### src/rtl/pack_wren_scheduler.sv
// pack_wren_scheduler: steers the USB3 cache word stream into the 24 sample RAM banks.
// It finds packet headers, decodes the packet type and writes each payload word to its bank.
// Ports:
//   rdclock    block clock, same domain as the cache read port
//   rst        asynchronous reset, active-high
//   in_data    cache word
//   in_valid   in_data valid; a word is accepted when in_valid && in_ready
//   in_ready   block can accept a word (low only in DONE)
//   wren       one-hot bank write enable, one cycle after the payload word is accepted
//   wr_addr    word address within the selected bank
//   wr_data    registered payload word
//   busy       state is not IDLE
//   pack_done  one-cycle pulse after the last word of a packet
//   soft_rst   one-cycle pulse on the soft-reset command
//   err_count  saturating protocol error count
module pack_wren_scheduler #(
  parameter int CA_LEN = 32,
  parameter int B_LEN  = 10,
  parameter int C_LEN  = 64
) (
  input  logic        rdclock,
  input  logic        rst,
  input  logic [31:0] in_data,
  input  logic        in_valid,
  output logic        in_ready,
  output logic [23:0] wren,
  output logic [7:0]  wr_addr,
  output logic [31:0] wr_data,
  output logic        busy,
  output logic        pack_done,
  output logic        soft_rst,
  output logic [7:0]  err_count
);

  typedef enum logic [1:0] {
    IDLE,
    SEL,
    STREAM,
    DONE
  } state_t;

  localparam logic [7:0] CA_LAST = 8'(CA_LEN - 1);
  localparam logic [7:0] B_LAST  = 8'(B_LEN - 1);
  localparam logic [7:0] C_LAST  = 8'(C_LEN - 1);

  state_t      st, st_n;
  logic [4:0]  bank, bank_n;
  logic [4:0]  last_bank, last_bank_n;
  logic [7:0]  last_idx, last_idx_n;
  logic [7:0]  cnt, cnt_n;
  logic [23:0] wren_n;
  logic [7:0]  addr_n;
  logic [31:0] data_n;
  logic        done_n;
  logic        soft_n;
  logic [1:0]  err_inc;
  logic [8:0]  err_sum;
  logic [7:0]  err_n;
  logic        acc;
  logic        hdr;
  logic [15:0] typ;

  assign in_ready = (st != DONE);
  assign busy     = (st != IDLE);
  assign acc      = in_valid && in_ready;
  assign hdr      = (in_data & 32'hFF0000FF) == 32'hFF0000AA;
  assign typ      = in_data[23:8];

  always_comb begin
    st_n        = st;
    bank_n      = bank;
    last_bank_n = last_bank;
    last_idx_n  = last_idx;
    cnt_n       = cnt;
    wren_n      = '0;
    addr_n      = wr_addr;
    data_n      = wr_data;
    done_n      = 1'b0;
    soft_n      = 1'b0;
    err_inc     = 2'd0;
    if (st == DONE) begin
      st_n = IDLE;
    end else if (acc && hdr) begin
      // A header inside a packet aborts it, then decodes as a fresh header.
      if (st != IDLE) err_inc = 2'd1;
      cnt_n = '0;
      st_n  = IDLE;
      unique case (1'b1)
        typ == 16'h0000: begin
          st_n        = STREAM;
          bank_n      = 5'd0;
          last_bank_n = 5'd7;
          last_idx_n  = CA_LAST;
        end
        typ == 16'h000A: begin
          st_n        = STREAM;
          bank_n      = 5'd8;
          last_bank_n = 5'd15;
          last_idx_n  = B_LAST;
        end
        typ == 16'h00AA: st_n = SEL;
        typ == 16'h0A0A: soft_n = 1'b1;
        default: err_inc = err_inc + 2'd1;
      endcase
    end else if (acc) begin
      unique case (st)
        SEL: begin
          if (in_data[31:3] == '0) begin
            st_n        = STREAM;
            bank_n      = {2'b10, in_data[2:0]};
            last_bank_n = {2'b10, in_data[2:0]};
            last_idx_n  = C_LAST;
            cnt_n       = '0;
          end else begin
            st_n    = IDLE;
            err_inc = 2'd1;
          end
        end
        STREAM: begin
          wren_n = 24'd1 << bank;
          addr_n = cnt;
          data_n = in_data;
          if (cnt == last_idx) begin
            cnt_n = '0;
            if (bank == last_bank) begin
              st_n   = DONE;
              done_n = 1'b1;
            end else begin
              bank_n = bank + 5'd1;
            end
          end else begin
            cnt_n = cnt + 8'd1;
          end
        end
        default: ;
      endcase
    end
    err_sum = {1'b0, err_count} + {7'd0, err_inc};
    err_n   = err_sum[8] ? 8'hFF : err_sum[7:0];
  end

  always_ff @(posedge rdclock or posedge rst) begin
    if (rst) begin
      st        <= IDLE;
      bank      <= '0;
      last_bank <= '0;
      last_idx  <= '0;
      cnt       <= '0;
      wren      <= '0;
      wr_addr   <= '0;
      wr_data   <= '0;
      pack_done <= 1'b0;
      soft_rst  <= 1'b0;
      err_count <= '0;
    end else begin
      st        <= st_n;
      bank      <= bank_n;
      last_bank <= last_bank_n;
      last_idx  <= last_idx_n;
      cnt       <= cnt_n;
      wren      <= wren_n;
      wr_addr   <= addr_n;
      wr_data   <= data_n;
      pack_done <= done_n;
      soft_rst  <= soft_n;
      err_count <= err_n;
    end
  end

endmodule
### config.mk
export PLATFORM = asap7
export DESIGN_NAME = pack_wren_scheduler
export DESIGN_NICKNAME = d
export VERILOG_FILES = /design/src/rtl/pack_wren_scheduler.sv
export SDC_FILE = /design/constraint.sdc
export NUM_CORES = 1
export LEC_CHECK = 0
export ABC_AREA = 1
export BUFFER_PORTS_ARGS = -buffer_cell BUFx4_ASAP7_75t_R
export CAP_MARGIN = 20
export CORE_MARGIN = 2.5
export CORE_UTILIZATION = 32
export CORNER = WC
export DETAILED_ROUTE_END_ITERATION = 10
export PLACE_DENSITY = 0.58
export SLEW_MARGIN = 30
export SYNTH_ARGS = -nofsm -noshare
export SYNTH_HDL_FRONTEND = slang
export SYNTH_SLANG_ARGS = --single-unit
### constraint.sdc
# times in ps, capacitances in fF
create_clock -name rdclock -period 1170 [get_ports rdclock]
set_input_delay 175.5 -clock rdclock [delete_from_list [all_inputs] [get_ports rdclock]]
set_output_delay 175.5 -clock rdclock [all_outputs]
set_load 0.5 [all_outputs]
### asap7_excerpts/config.mk
# Some lines of asap7/config.mk
# The design's config.mk overrides what is set with ?=.
export DONT_USE_CELLS          = *x1p*_ASAP7* *xp*_ASAP7*
export DONT_USE_CELLS          += SDF* ICG*
export MIN_ROUTING_LAYER       ?= M2
export MIN_CLK_ROUTING_LAYER   ?= M4
export MAX_ROUTING_LAYER       ?= M7
### asap7_excerpts/tech.lef
# Some lines of asap7/lef/asap7_tech_1x_201209.lef
LAYER M2
  TYPE ROUTING ;
  DIRECTION HORIZONTAL ;
  WIDTH 0.018 ;
  PITCH 0.045 0.036 ;
END M2
LAYER M3
  TYPE ROUTING ;
  DIRECTION VERTICAL ;
  PITCH 0.036 ;
  WIDTH 0.018 ;
END M3
LAYER M4
  TYPE ROUTING ;
  DIRECTION HORIZONTAL ;
  PITCH 0.048 ;
  WIDTH 0.024 ;
END M4
LAYER M5
  TYPE ROUTING ;
  DIRECTION VERTICAL ;
  PITCH 0.048 ;
  WIDTH 0.024 ;
END M5
LAYER M6
  TYPE ROUTING ;
  DIRECTION HORIZONTAL ;
  PITCH 0.064 ;
  WIDTH 0.032 ;
END M6
LAYER M7
  TYPE ROUTING ;
  DIRECTION VERTICAL ;
  PITCH 0.064 ;
  WIDTH 0.032 ;
  TYPE ROUTING ;
  DIRECTION VERTICAL ;
END M7
# Some lines of asap7/lef/asap7sc7p5t_28_R_1x_220121a.lef
SITE asap7sc7p5t
  CLASS CORE ;
  SIZE 0.054 BY 0.270 ;
END asap7sc7p5t
### asap7_excerpts/setRC.tcl
# Some lines of asap7/setRC.tcl
# kohm/um and fF/um, for estimates until the routed wires are extracted.
set_layer_rc -layer M2 -resistance 4.62311E-02 -capacitance 1.84542E-01
set_layer_rc -layer M3 -resistance 3.63251E-02 -capacitance 1.53955E-01
set_layer_rc -layer M4 -resistance 2.03083E-02 -capacitance 1.89434E-01
set_layer_rc -layer M5 -resistance 1.93005E-02 -capacitance 1.71593E-01
set_layer_rc -layer M6 -resistance 1.18619E-02 -capacitance 1.76146E-01
set_layer_rc -layer M7 -resistance 1.25311E-02 -capacitance 1.47030E-01
set_wire_rc -signal -resistance 3.23151E-02 -capacitance 1.73323E-01
set_wire_rc -clock -resistance 5.13971E-02 -capacitance 1.44549E-01
### asap7_excerpts/cells.lib
/* Parts of the Liberty data used for synthesis and timing (excerpt, values as in the source).
   Cells: for some kinds of gate, the type with the most instances after synthesis of run 1. Some
   cells of the worst setup path after layout of run 1 are included. Delay tables are given for some
   arcs of that path, cut to the rows and columns near its slews and loads. Units and nominal
   conditions, the same in each file, are given once. Everything else is left out. */
/* asap7/lib/NLDM/asap7sc7p5t_INVBUF_RVT_SS_nldm_220122.lib.gz */
library (asap7sc7p5t_INVBUF_RVT_SS_nldm_211120) {
  delay_model : table_lookup;
  capacitive_load_unit (1,ff);
  leakage_power_unit : "1pW";
  time_unit : "1ps";
  voltage_unit : "1V";
  nom_temperature : 100;
  nom_voltage : 0.63;
  operating_conditions (PVT_0P63V_100C) {
    process : 1;
    temperature : 100;
    voltage : 0.63;
  }
  cell (INVx1_ASAP7_75t_R) {
    area : 0.04374;
    leakage_power () {
      value : 707.158;
    }
    pin (Y) {
      direction : output;
      function : "!A";
    }
    pin (A) {
      direction : input;
      capacitance : 0.578766;
    }
  }
}
/* asap7/lib/NLDM/asap7sc7p5t_SEQ_RVT_SS_nldm_220123.lib */
library (asap7sc7p5t_SEQ_RVT_SS_nldm_220123) {
  lu_table_template (delay_template_7x7) {
    variable_1 : input_net_transition;
    variable_2 : total_output_net_capacitance;
  }
  cell (DFFASRHQNx1_ASAP7_75t_R) {
    area : 0.37908;
    leakage_power () {
      value : 4004.39;
    }
    pin (QN) {
      direction : output;
      function : "IQN";
      timing () {
        related_pin : "CLK";
        timing_sense : non_unate;
        timing_type : rising_edge;
        cell_rise (delay_template_7x7) {
          index_1 ("40, 80");
          index_2 ("2.88, 5.76");
          values ( \
            "109.524, 131.846", \
            "120.426, 142.748" \
          );
        }
      }
    }
    pin (CLK) {
      direction : input;
      capacitance : 0.433982;
    }
    pin (D) {
      direction : input;
      capacitance : 0.527811;
    }
    pin (RESETN) {
      direction : input;
      capacitance : 0.704025;
    }
    pin (SETN) {
      direction : input;
      capacitance : 1.02641;
    }
    ff (IQN,IQNN) {
      clear : "!SETN";
      clocked_on : "CLK";
      next_state : "!D";
      preset : "!RESETN";
    }
  }
}
/* asap7/lib/NLDM/asap7sc7p5t_SIMPLE_RVT_SS_nldm_211120.lib.gz */
library (asap7sc7p5t_SIMPLE_RVT_SS_nldm_211120) {
  lu_table_template (delay_template_7x7_x1) {
    variable_1 : input_net_transition;
    variable_2 : total_output_net_capacitance;
  }
  cell (AND3x1_ASAP7_75t_R) {
    area : 0.08748;
    pin (Y) {
      direction : output;
      function : "(A * B * C)";
      timing () {
        related_pin : "A";
        timing_sense : positive_unate;
        timing_type : combinational;
        cell_rise (delay_template_7x7_x1) {
          index_1 ("40, 80");
          index_2 ("1.44, 2.88, 5.76");
          values ( \
            "48.0964, 58.3239, 77.2968", \
            "57.2655, 67.7861, 86.8712" \
          );
        }
      }
    }
    pin (A) {
      direction : input;
      capacitance : 0.548668;
    }
    pin (B) {
      direction : input;
      capacitance : 0.511133;
    }
    pin (C) {
      direction : input;
      capacitance : 0.510343;
    }
  }
  cell (NAND3x1_ASAP7_75t_R) {
    area : 0.16038;
    pin (Y) {
      direction : output;
      function : "(!A) + (!B) + (!C)";
      timing () {
        related_pin : "C";
        timing_sense : negative_unate;
        timing_type : combinational;
        cell_fall (delay_template_7x7_x1) {
          index_1 ("40, 80, 160, 320");
          index_2 ("1.44, 2.88");
          values ( \
            "23.5321, 30.2428", \
            "28.6824, 36.3986", \
            "34.9994, 44.8591", \
            "40.4051, 54.3636" \
          );
        }
      }
    }
    pin (A) {
      direction : input;
      capacitance : 1.2053;
    }
    pin (B) {
      direction : input;
      capacitance : 1.17111;
    }
    pin (C) {
      direction : input;
      capacitance : 1.11928;
    }
  }
  cell (NOR2x1_ASAP7_75t_R) {
    area : 0.08748;
    leakage_power () {
      value : 1352.53;
    }
    pin (Y) {
      direction : output;
      function : "(!A * !B)";
      timing () {
        related_pin : "B";
        timing_sense : negative_unate;
        timing_type : combinational;
        cell_rise (delay_template_7x7_x1) {
          index_1 ("20, 40");
          index_2 ("1.44, 2.88, 5.76");
          values ( \
            "21.2471, 30.6211, 48.9933", \
            "26.8619, 36.9603, 55.316" \
          );
        }
      }
    }
    pin (A) {
      direction : input;
      capacitance : 0.940205;
    }
    pin (B) {
      direction : input;
      capacitance : 0.955654;
    }
  }
}
# The excerpt's cells in the synthesized netlist of run 1

Instances and area:

| cell type        | number | area of all instances (µm²) |
|---|---|---|
| INVx1            | 112    | 4.899 |
| DFFASRHQNx1      | 96     | 36.392 |
| NOR2x1           | 82     | 7.173 |
| AND3x1           | 20     | 1.750 |
| NAND3x1          | 5      | 0.802 |
| other types (34) | 247    | 26.069 |
| all cells        | 562    | 77.084 |

# Slew, load and delay along the final worst setup path of run 1

Extracted parasitics: loads include the wires, and delays are computed at the effective capacitance, not at the whole load.

Path type: reg-to-reg
Clock arrival at the launching flip-flop: 97.3 ps

Arcs:

| cell type   | arc       | edges        | wire delay to the input (ps) | input slew (ps) | fanout | load capacitance (fF) | arc delay (ps) |
|---|---|---|---|---|---|---|---|
| DFFASRHQNx1 | CLK to QN | rise to rise | 0.0                          | 46.6            | 6      | 5.31                  | 129.9 |
| NOR2x2      | B to Y    | rise to fall | 0.4                          | 97.6            | 3      | 3.84                  | 42.2 |
| NOR2x2      | B to Y    | fall to rise | 0.4                          | 44.0            | 7      | 7.72                  | 44.1 |
| INVx1       | A to Y    | rise to fall | 1.3                          | 67.6            | 2      | 1.54                  | 30.2 |
| OR3x1       | C to Y    | fall to fall | 0.1                          | 32.1            | 1      | 1.24                  | 52.4 |
| NOR2x1      | B to Y    | fall to rise | 0.1                          | 24.0            | 2      | 2.54                  | 29.4 |
| INVx1       | A to Y    | rise to fall | 0.7                          | 45.0            | 3      | 3.01                  | 34.0 |
| OR4x1       | A to Y    | fall to fall | 0.2                          | 39.7            | 1      | 1.89                  | 66.5 |
| FAx1        | CI to CON | fall to rise | 0.3                          | 35.3            | 3      | 3.16                  | 68.4 |
| NAND3x1     | C to Y    | rise to fall | 0.5                          | 123.8           | 2      | 1.61                  | 33.1 |
| NOR2x1      | B to Y    | fall to rise | 0.2                          | 33.2            | 3      | 1.85                  | 27.7 |
| AND3x1      | A to Y    | rise to rise | 0.1                          | 42.8            | 4      | 3.10                  | 60.3 |
| INVx1       | A to Y    | rise to fall | 0.3                          | 53.9            | 3      | 3.64                  | 39.8 |
| NAND2x1     | B to Y    | fall to rise | 0.4                          | 48.5            | 1      | 0.56                  | 23.2 |

Data arrival time: 783.5 ps
Required time: 1,239.5 ps
Setup slack: 456.1 ps

==> results of run 1 <==
-- where the power goes --
part / total, mW / switching, mW / internal [mW]
Sequential: 0.0750 / 0.00998 / 0.0647
Combinational: 0.0575 / 0.0308 / 0.0259
Clock: 0.0439 / 0.0294 / 0.0145
Total: 0.176 / 0.0702 / 0.105
-- cells in the mapped netlist, types with 6 or more instances --
| library cell | count | area, sq um |
|---|---|---|
| AND3x1 | 20 | 1.75 |
| BUFx2 | 11 | 0.802 |
| AND2x2 | 15 | 1.31 |
| NAND2x2 | 9 | 1.31 |
| OA21x2 | 9 | 0.919 |
| OAI21x1 | 15 | 1.75 |
| AND4x1 | 15 | 1.53 |
| OR3x1 | 8 | 0.700 |
| NOR2x1 | 82 | 7.17 |
| INVx1 | 112 | 4.90 |
| AO21x1 | 64 | 5.60 |
| AOI21x1 | 7 | 0.816 |
| NOR2x2 | 9 | 1.31 |
| XOR2x2 | 9 | 1.44 |
| NAND2x1 | 29 | 2.54 |
| DFFASRHQNx1 | 96 | 36.4 |
| AND5x1 | 8 | 0.933 |
| BUFx6f | 6 | 0.875 |
-- worst paths after layout --
kind                            slack [ps]  depth (start not counted)           end
worst max-delay path                   456                         13  err_count[2]
worst min-delay path                    88                          2      wren[23]
worst max register to register         456                         13  err_count[2]
worst min register to register          99                          1        cnt[3]
max in group asynchronous              893                          4   wr_data[10]
min in group rdclock                    99                          1        cnt[3]
-- layer usage --
metal,up-vias,track usage [%]
M1,2081,-
M2,2920,10.8
M3,233,8.92
M4,88,2.79
M5,2,2.16
M6,0,0
M7,-,0
-- stage by stage --
stage | utilization (%) | power [mW] | setup slack, ps | instance area (sq um)
floorplan | - | 0.120 | 474 | 81.2
global placement | 40.4 | 0.134 | 379 | 94.3
detailed placement | 40.5 | 0.134 | 388 | 94.6
CTS | 41.5 | 0.177 | 454 | 96.9
global route | 42.0 | 0.184 | 428 | 98.1
finish | 42.0 | 0.176 | 456 | 98.1
-- kinds of logic after synthesis --
| group | share of synthesized area, % |
|---|---|
| buf+inv | 9.19 |
| fa+ha+maj | 0.265 |
| compound gates | 13.0 |
| flops | 47.2 |
| other cells | 0.0567 |
| simple gates | 28.0 |
| xor+xnor | 2.29 |
-- sequential cells by signal (all words and copies together) (netlist names) --
name / count
wr_data: 32
wren: 24
cnt: 8
err_count: 8
wr_addr: 8
bank: 5
last_bank: 4
last_idx: 3
st: 2
pack_done: 1
soft_rst: 1
-- cell type report --
cell class | count | area, sq um
clock buffers | 9 | 0.919
clock inverters | 7 | 1.40
fillers | 1259 | 135
inverters | 118 | 5.38
multi-input cells | 329 | 33.6
flip-flops and latches | 96 | 36.4
well taps | 112 | 3.27
tie cells | 96 | 4.20
repair buffers | 120 | 13.0
-- worst max-delay path, cell delays in order, from the launching register on --
cell and delay (ps):
DFFASRHQNx1 130, NOR2x2 42, NOR2x2 44, INVx1 30
OR3x1 52, NOR2x1 29, INVx1 34, OR4x1 67
FAx1 68, NAND3x1 33, NOR2x1 28, AND3x1 60
INVx1 40, NAND2x1 23
==> results_dict.tcl, run 1 <==
set metrics [dict create \
    wl_per_cell_microns 1.98 \
    dpl.hpwl_mm 1.39 \
    outcome "finished, final reports clean" \
    drive_above_1_share_pct 26.7 \
    grt_overflow 0 \
    grt_pass1_vias 5037 \
    yosys_register_bits 96 \
    crit_arrival_ps 783 \
    synth_area_per_cell_sq_um 0.137 \
    powerDensity_nw_per_um2 1800 \
    finalWeightedCongestion 0.531 \
    synth_area_sq_um 77.1 \
    die_area_sq_um 421 \
    cts_sinks 96 \
    clk_latency_ps 97 \
    die_h_microns 20.5 \
    route.detailed.drc 0 \
    synthFlopType "DFFASRHQNx1" \
    min_period_ps 714 \
    clock-skew-final_ps 7.08 \
    rows 56 \
    port-buffer-count 110 \
    m2Wirelength_microns 696 \
    grt_max_degree 71 \
    synthArstFlopShare_pct 100 \
    gr-usage-all-layers_pct 5.00 \
    ys_types 39 \
    dr_wl_m4_microns 183 \
    clock_path_buffers 2 \
    area_growth_pct 27.3 \
    initial_utilization_pct 33.0 \
    ctsHoldBuffers 0 \
    startpoint_type "register" \
    drtIter0Drc 115 \
    critPathMaxFanout 7 \
    ant_nets 0 \
    leakagePower_nw 1130 \
    clk_pin_slew_ps 47 \
    nNetsFinal 806 \
    max_freq_mhz 1400 \
    cts_tree "done" \
    final_common_cell "BUFx4" \
    critPathLaunch "st[0]" \
    crit_type "reg2reg" \
    max-vdd-ir-drop_mv 0.603 \
    tns_ps 0 \
    instances_no_fill 887 \
    cp.required_ps 1240 \
    wirelength_mm 1.75 \
    holdCritPathClass "in2async" \
    critPathCaptureType "register" \
    worstMarginPinSlew_ps 205 \
    slew_violations 0 \
    cts-buffers-inserted 9 \
    yosys_warnings 1 \
    synth_cells 562 \
    r2r-start "st[0]" \
    finalSetupViolCount 0 \
    die_w_microns 20.5 \
    fin_crit_sh_pct 61.0 \
    m3_length_microns 764 \
    diodes 0 \
    vias_per_cell 6.00 \
    maxCapViolCount 0 \
    cts-root-buf "BUFx4" \
    placed_cells 867 \
    core_sq_um 234 \
    hold_violations 0 \
    grt_pass1_wl_mm 2.72 \
    dr_total_vias 5324 \
    rsz0062_at_grt "no" \
    h-tree-depth 3 \
    first_pass_iters 4 \
    final_cell_mix "119 x BUFx4, 111 x INVx1, 96 x DFFASRHQNx1, 96 x TIEHIx1, 82 x NOR2x1" \
    cts_setup_buffers 0 \
    fin_hold_ws_ps 87.6 \
    slew_headroom_pct 35.8 \
    ctsResizeCount 0 \
    yosysSeqAreaShare_pct 47.2 \
    ioPinCount 111 \
]
Power figures use the tool's default switching activity.
==> run 2, diff against run 1 <==
PLACE_DENSITY = 0.6   (was 0.58)
clock period = 640 ps   (was 1170 ps; I/O delays follow)
==> results_dict.tcl, run 2 (synthesis results as in run 1) <==
set metrics [dict create \
    outcome "finished, final reports clean" \
    wl_per_cell_microns 1.92 \
    gr-usage-all-layers_pct 4.99 \
    use_m4_pct 1.73 \
    clock-skew-final_ps 7.98 \
    cp_common_cell "INVx1" \
    finalWeightedCongestion 0.526 \
    largest_register "wr_data" \
    cts_sinks 96 \
    top_regs "wr_data (32), wren (24)" \
    drtIter0Drc 100 \
    m3_usage_pct 8.94 \
    final_cell_mix "119 x BUFx4, 111 x INVx1, 96 x DFFASRHQNx1, 96 x TIEHIx1, 82 x NOR2x1" \
    leakagePower_nw 1150 \
    wirelength_mm 1.75 \
    critical_path_cell_count 13 \
    cpPeakStageDelay_ps 111 \
    grt_max_degree 61 \
    final_area_sq_um 99.3 \
    diodes 0 \
    ctsHoldBuffers 0 \
    rsz0062_at_grt "no" \
    r2r-start "st[1]" \
    clk_latency_ps 98 \
    area_growth_pct 28.9 \
    placed_area_sq_um 96.8 \
    ant_nets 0 \
    route.detailed.drc 0 \
    vias_per_cell 5.91 \
    ff2ff_path_depth 13 \
    largest_reg_flops 32 \
    die_w_microns 20.5 \
    final_common_cell "BUFx4" \
    cts-buffers-inserted 9 \
    hold_violations 0 \
    port-buffer-count 110 \
    tns_ps 0 \
    r2r_setup_slack_ps 41 \
    critPathMaxFanout 4 \
    cp_cell_sequence "NOR2x2 > NOR2x2 > INVx1 > OR3x1 > NOR2x1 > INVx1 > OR4x1 > FAx1 > NAND3x1 > NOR2x1 > AND3x1 > INVx1 > NAND2x1" \
    core_sq_um 234 \
    die_h_microns 20.5 \
    dr_total_vias 5384 \
    grt.busiest_layer "M2" \
    total_power_mw 0.326 \
    dpl.hpwl_mm 1.38 \
    startpoint_type "register" \
    rows 56 \
    cts_setup_buffers 0 \
    h-tree-depth 3 \
    initial_utilization_pct 33.0 \
    cp.required_ps 714 \
    placed_cells 892 \
    die_area_sq_um 421 \
    crit_arrival_ps 673 \
    m2_usage_pct 11.2 \
    clock_path_buffers 2 \
    fin_crit_sh_pct 93.6 \
    multi_input_comb_area_sq_um 33.6 \
    cts_tree "done" \
    cts-root-buf "BUFx4" \
    instances_no_fill 911 \
    grt_pass1_wl_mm 2.69 \
    critical_path.endpoint "err_count[2]" \
    nNetsFinal 830 \
    worstMarginPinSlew_ps 143 \
    pre_cts_ws_ps -8.06 \
    ctsResizeCount 0 \
    critPathCaptureType "register" \
    holdCritPathClass "in2async" \
    critical-path-top-delay-family "simple AND/OR/NAND/NOR gates" \
    max_freq_mhz 1670 \
    maxCapViolCount 0 \
    slew_violations 0 \
    clk_pin_slew_ps 46 \
    critPathSlowestCell "DFFASRHQNx1" \
    ff_latch_area_sq_um 36.4 \
    worst_slack_ps 40.8 \
    finalSetupViolCount 0 \
    slew_headroom_pct 55.3 \
    grt_overflow 0 \
    drive_above_1_share_pct 28.9 \
    fillers 1270 \
    reg2reg_to "err_count[2]" \
    grt_pass1_vias 4983 \
    powerDensity_nw_per_um2 3290 \
    crit_type "reg2reg" \
    crit_buf_inv 3 \
    first_pass_iters 4 \
    critPathLaunch "st[1]" \
    min_period_ps 599 \
    ioPinCount 111 \
    max-vdd-ir-drop_mv 1.26 \
]
run 2: changes by cell type in the layout (fill, tap and decap cells not counted), moves of 2 or more:
cell	previous run	this run
INVx3	3	5
CKINVDCx6p67	2	0
BUFx12f	2	0
BUFx6f	1	6
INVx5	3	1
BUFx2	1	23
run 2: routing by layer:
metal,wire length (microns),part of all wire (%),up-vias
M1,-,-,2129
M2,723,41,2944
M3,771,44,232
M4,127,7.3,79
M5,123,7.0,0
M6,0,0,0
M7,0,0,-
run 2: per-stage QoR:
| stage | util, % | hold WS [ps] |
|---|---|---|
| detailed placement | 41.4 | 99.2 |
| floorplan | - | 92.6 |
| global route | 42.5 | 12.5 |
| CTS | 42.3 | 31.0 |
| global placement | 41.4 | 96.4 |
| finish | 42.5 | 17.2 |
run 2: cell type report:
type                    instances  share of cell area (%)
clock buffers                  11                    1.31
clock inverters                 5                   0.661
inverters                     118                    5.40
multi-input cells             329                    33.8
flip-flops and latches         96                    36.6
well taps                     112                    3.29
tie cells                      96                    4.23
repair buffers                144                    14.7
run 2: where the power goes:
part | switching [mW] | internal [mW]
clock network | 0.0484 | 0.0326
logic | 0.0631 | 0.0500
registers | 0.0127 | 0.118
run 2: worst min path at each step:
stage,from,end,slack [ps],depth (start not counted)
3_3_place_gp,cnt[3],cnt[3],96,1
3_5_place_dp,cnt[3],cnt[3],99,1
2_1_floorplan,cnt[3],cnt[3],93,1
4_1_cts,in_data[22],wr_data[22],31,2
5_1_grt,rst,wren[2],12,2
6_report,rst,wren[6],17,2
run 2: worst register-to-register path, delay by kind of cell (launching register included):
kind / cells / stage delay (ps)
AND/OR/NAND/NOR: 9 / 334
flip-flops: 1 / 111
buffers and inverters: 3 / 79
adder cells (fa/ha/maj): 1 / 53
==> run 3, diff against run 2 <==
CORE_ASPECT_RATIO = 1.4   (was unset)
==> results_dict.tcl, run 3 (synthesis results as in run 1) <==
set metrics [dict create \
    finalSetupViolCount 0 \
    clock_path_buffers 2 \
    fillers 1217 \
    leakagePower_nw 1130 \
    final_cell_mix "119 x BUFx4, 111 x INVx1, 96 x DFFASRHQNx1, 96 x TIEHIx1, 82 x NOR2x1" \
    cts_setup_buffers 0 \
    dr_total_vias 5299 \
    finalWeightedCongestion 0.549 \
    clk_latency_ps 100 \
    vias_per_cell 5.70 \
    slew_headroom_pct 58.1 \
    h-tree-depth 3 \
    slew_violations 0 \
    dpl.hpwl_mm 1.46 \
    die_area_sq_um 423 \
    drtIter0Drc 70 \
    critPathSlowestCell "DFFASRHQNx1" \
    largest_register "wr_data" \
    ff_latch_area_sq_um 36.4 \
    cts-buffers-inserted 9 \
    top_regs "wr_data (32), wren (24)" \
    max-vdd-ir-drop_mv 1.22 \
    min_period_ps 614 \
    area_growth_pct 28.6 \
    max_freq_mhz 1630 \
    cp_common_cell "INVx1" \
    route.detailed.drc 0 \
    grt_pass1_vias 4925 \
    core_sq_um 236 \
    rsz0062_at_grt "no" \
    total_power_mw 0.324 \
    die_h_microns 23.4 \
    cp_cell_sequence "NOR2x2 > NOR2x2 > INVx1 > OR3x1 > NOR2x1 > INVx1 > OR4x1 > FAx1 > NAND3x1 > NOR2x1 > AND3x1 > INVx1 > NAND2x1" \
    initial_utilization_pct 32.6 \
    cts_tree "done" \
    nNetsFinal 826 \
    diodes 0 \
    rows 67 \
    drive_above_1_share_pct 28.6 \
    fin_crit_sh_pct 95.9 \
    cts-root-buf "BUFx4" \
    maxCapViolCount 0 \
    ant_nets 0 \
    worst_slack_ps 26.2 \
    grt_max_degree 54 \
    outcome "finished, final reports clean" \
    final_common_cell "BUFx4" \
    multi_input_comb_area_sq_um 33.6 \
    grt_overflow 0 \
    crit_buf_inv 3 \
    critPathCaptureType "register" \
    clk_pin_slew_ps 42 \
    clock-skew-final_ps 7.40 \
    grt_pass1_wl_mm 2.72 \
    crit_type "reg2reg" \
    pre_cts_ws_ps -9.64 \
    critPathMaxFanout 4 \
    cts_sinks 96 \
    first_pass_iters 2 \
    ioPinCount 111 \
    cpPeakStageDelay_ps 118 \
    hold_violations 0 \
    worstMarginPinSlew_ps 134 \
    wl_per_cell_microns 1.92 \
    die_w_microns 18.1 \
    port-buffer-count 110 \
    startpoint_type "register" \
    crit_arrival_ps 686 \
    wirelength_mm 1.79 \
    gr-usage-all-layers_pct 5.20 \
    critical-path-top-delay-family "simple AND/OR/NAND/NOR gates" \
    holdCritPathClass "in2reg" \
    largest_reg_flops 32 \
    powerDensity_nw_per_um2 3270 \
    cp.required_ps 712 \
]
==> run 3: cell types whose count changed in the layout (fill, tap and decap cells not counted) <==
cell	previous run	this run
BUFx10	1	0
BUFx2	23	24
BUFx3	3	2
BUFx5	0	1
BUFx6f	6	2
BUFx8	1	2
CKINVDCx5p33	1	0
==> run 3: per-layer routing <==
metal,up-vias,track usage [%],routed length [microns]
M2,2880,9.22,583
M1,2121,-,-
M3,217,11.3,946
M6,0,0,0
M5,2,2.27,104
M4,79,2.45,154
M7,-,0,0
==> run 3: layout make-up <==
| cell class | instances | share of cell area, % |
|---|---|---|
| clock buffers | 12 | 1.35 |
| clock inverters | 4 | 0.338 |
| inverters | 118 | 5.41 |
| multi-input cells | 329 | 33.9 |
| flip-flops and latches | 96 | 36.7 |
| well taps | 134 | 3.94 |
| tie cells | 96 | 4.24 |
| repair buffers | 140 | 14.2 |
==> run 3: what timing repair did <==
| item | in CTS | in global routing |
|---|---|---|
| resized for setup | 0 | 0 |
| hold endpoints to repair | 0 | 3 |
| setup endpoints to repair | 0 | 0 |
| hold buffers | 0 | 1 |
==> run 3: worst paths after layout <==
path,slack (ps),end,depth (start not counted),from
hold / removal,35,wr_data[8],2,in_data[8]
hold reg to reg,97,cnt[3],1,cnt[3]
setup / recovery,26,err_count[2],13,st[1]
setup reg to reg,26,err_count[2],13,st[1]
max in group asynchronous,473,wr_data[1],5,rst
min in group asynchronous,38,wren[7],3,rst
==> run 3: per-stage QoR <==
step                hold slack, ps  setup TNS, ps  instance area (sq um)  cells  util (%)
global placement              95.9              0                   96.8    910      41.0
finish                        35.4              0                   99.1    929      41.9
floorplan                     92.6              0                   81.2    657         -
CTS                           29.9              0                   98.5    926      41.7
global route                  24.2              0                   99.1    929      41.9
detailed placement            97.6          -16.7                   96.8    910      41.0
==> run 3: where the power goes <==
part	total, mW	switching (mW)	internal, mW	leakage (nW)
clock network	0.0790	0.0472	0.0317	27.7
registers	0.132	0.0130	0.118	237
logic	0.113	0.0622	0.0502	867
total	0.324	0.122	0.200	1130
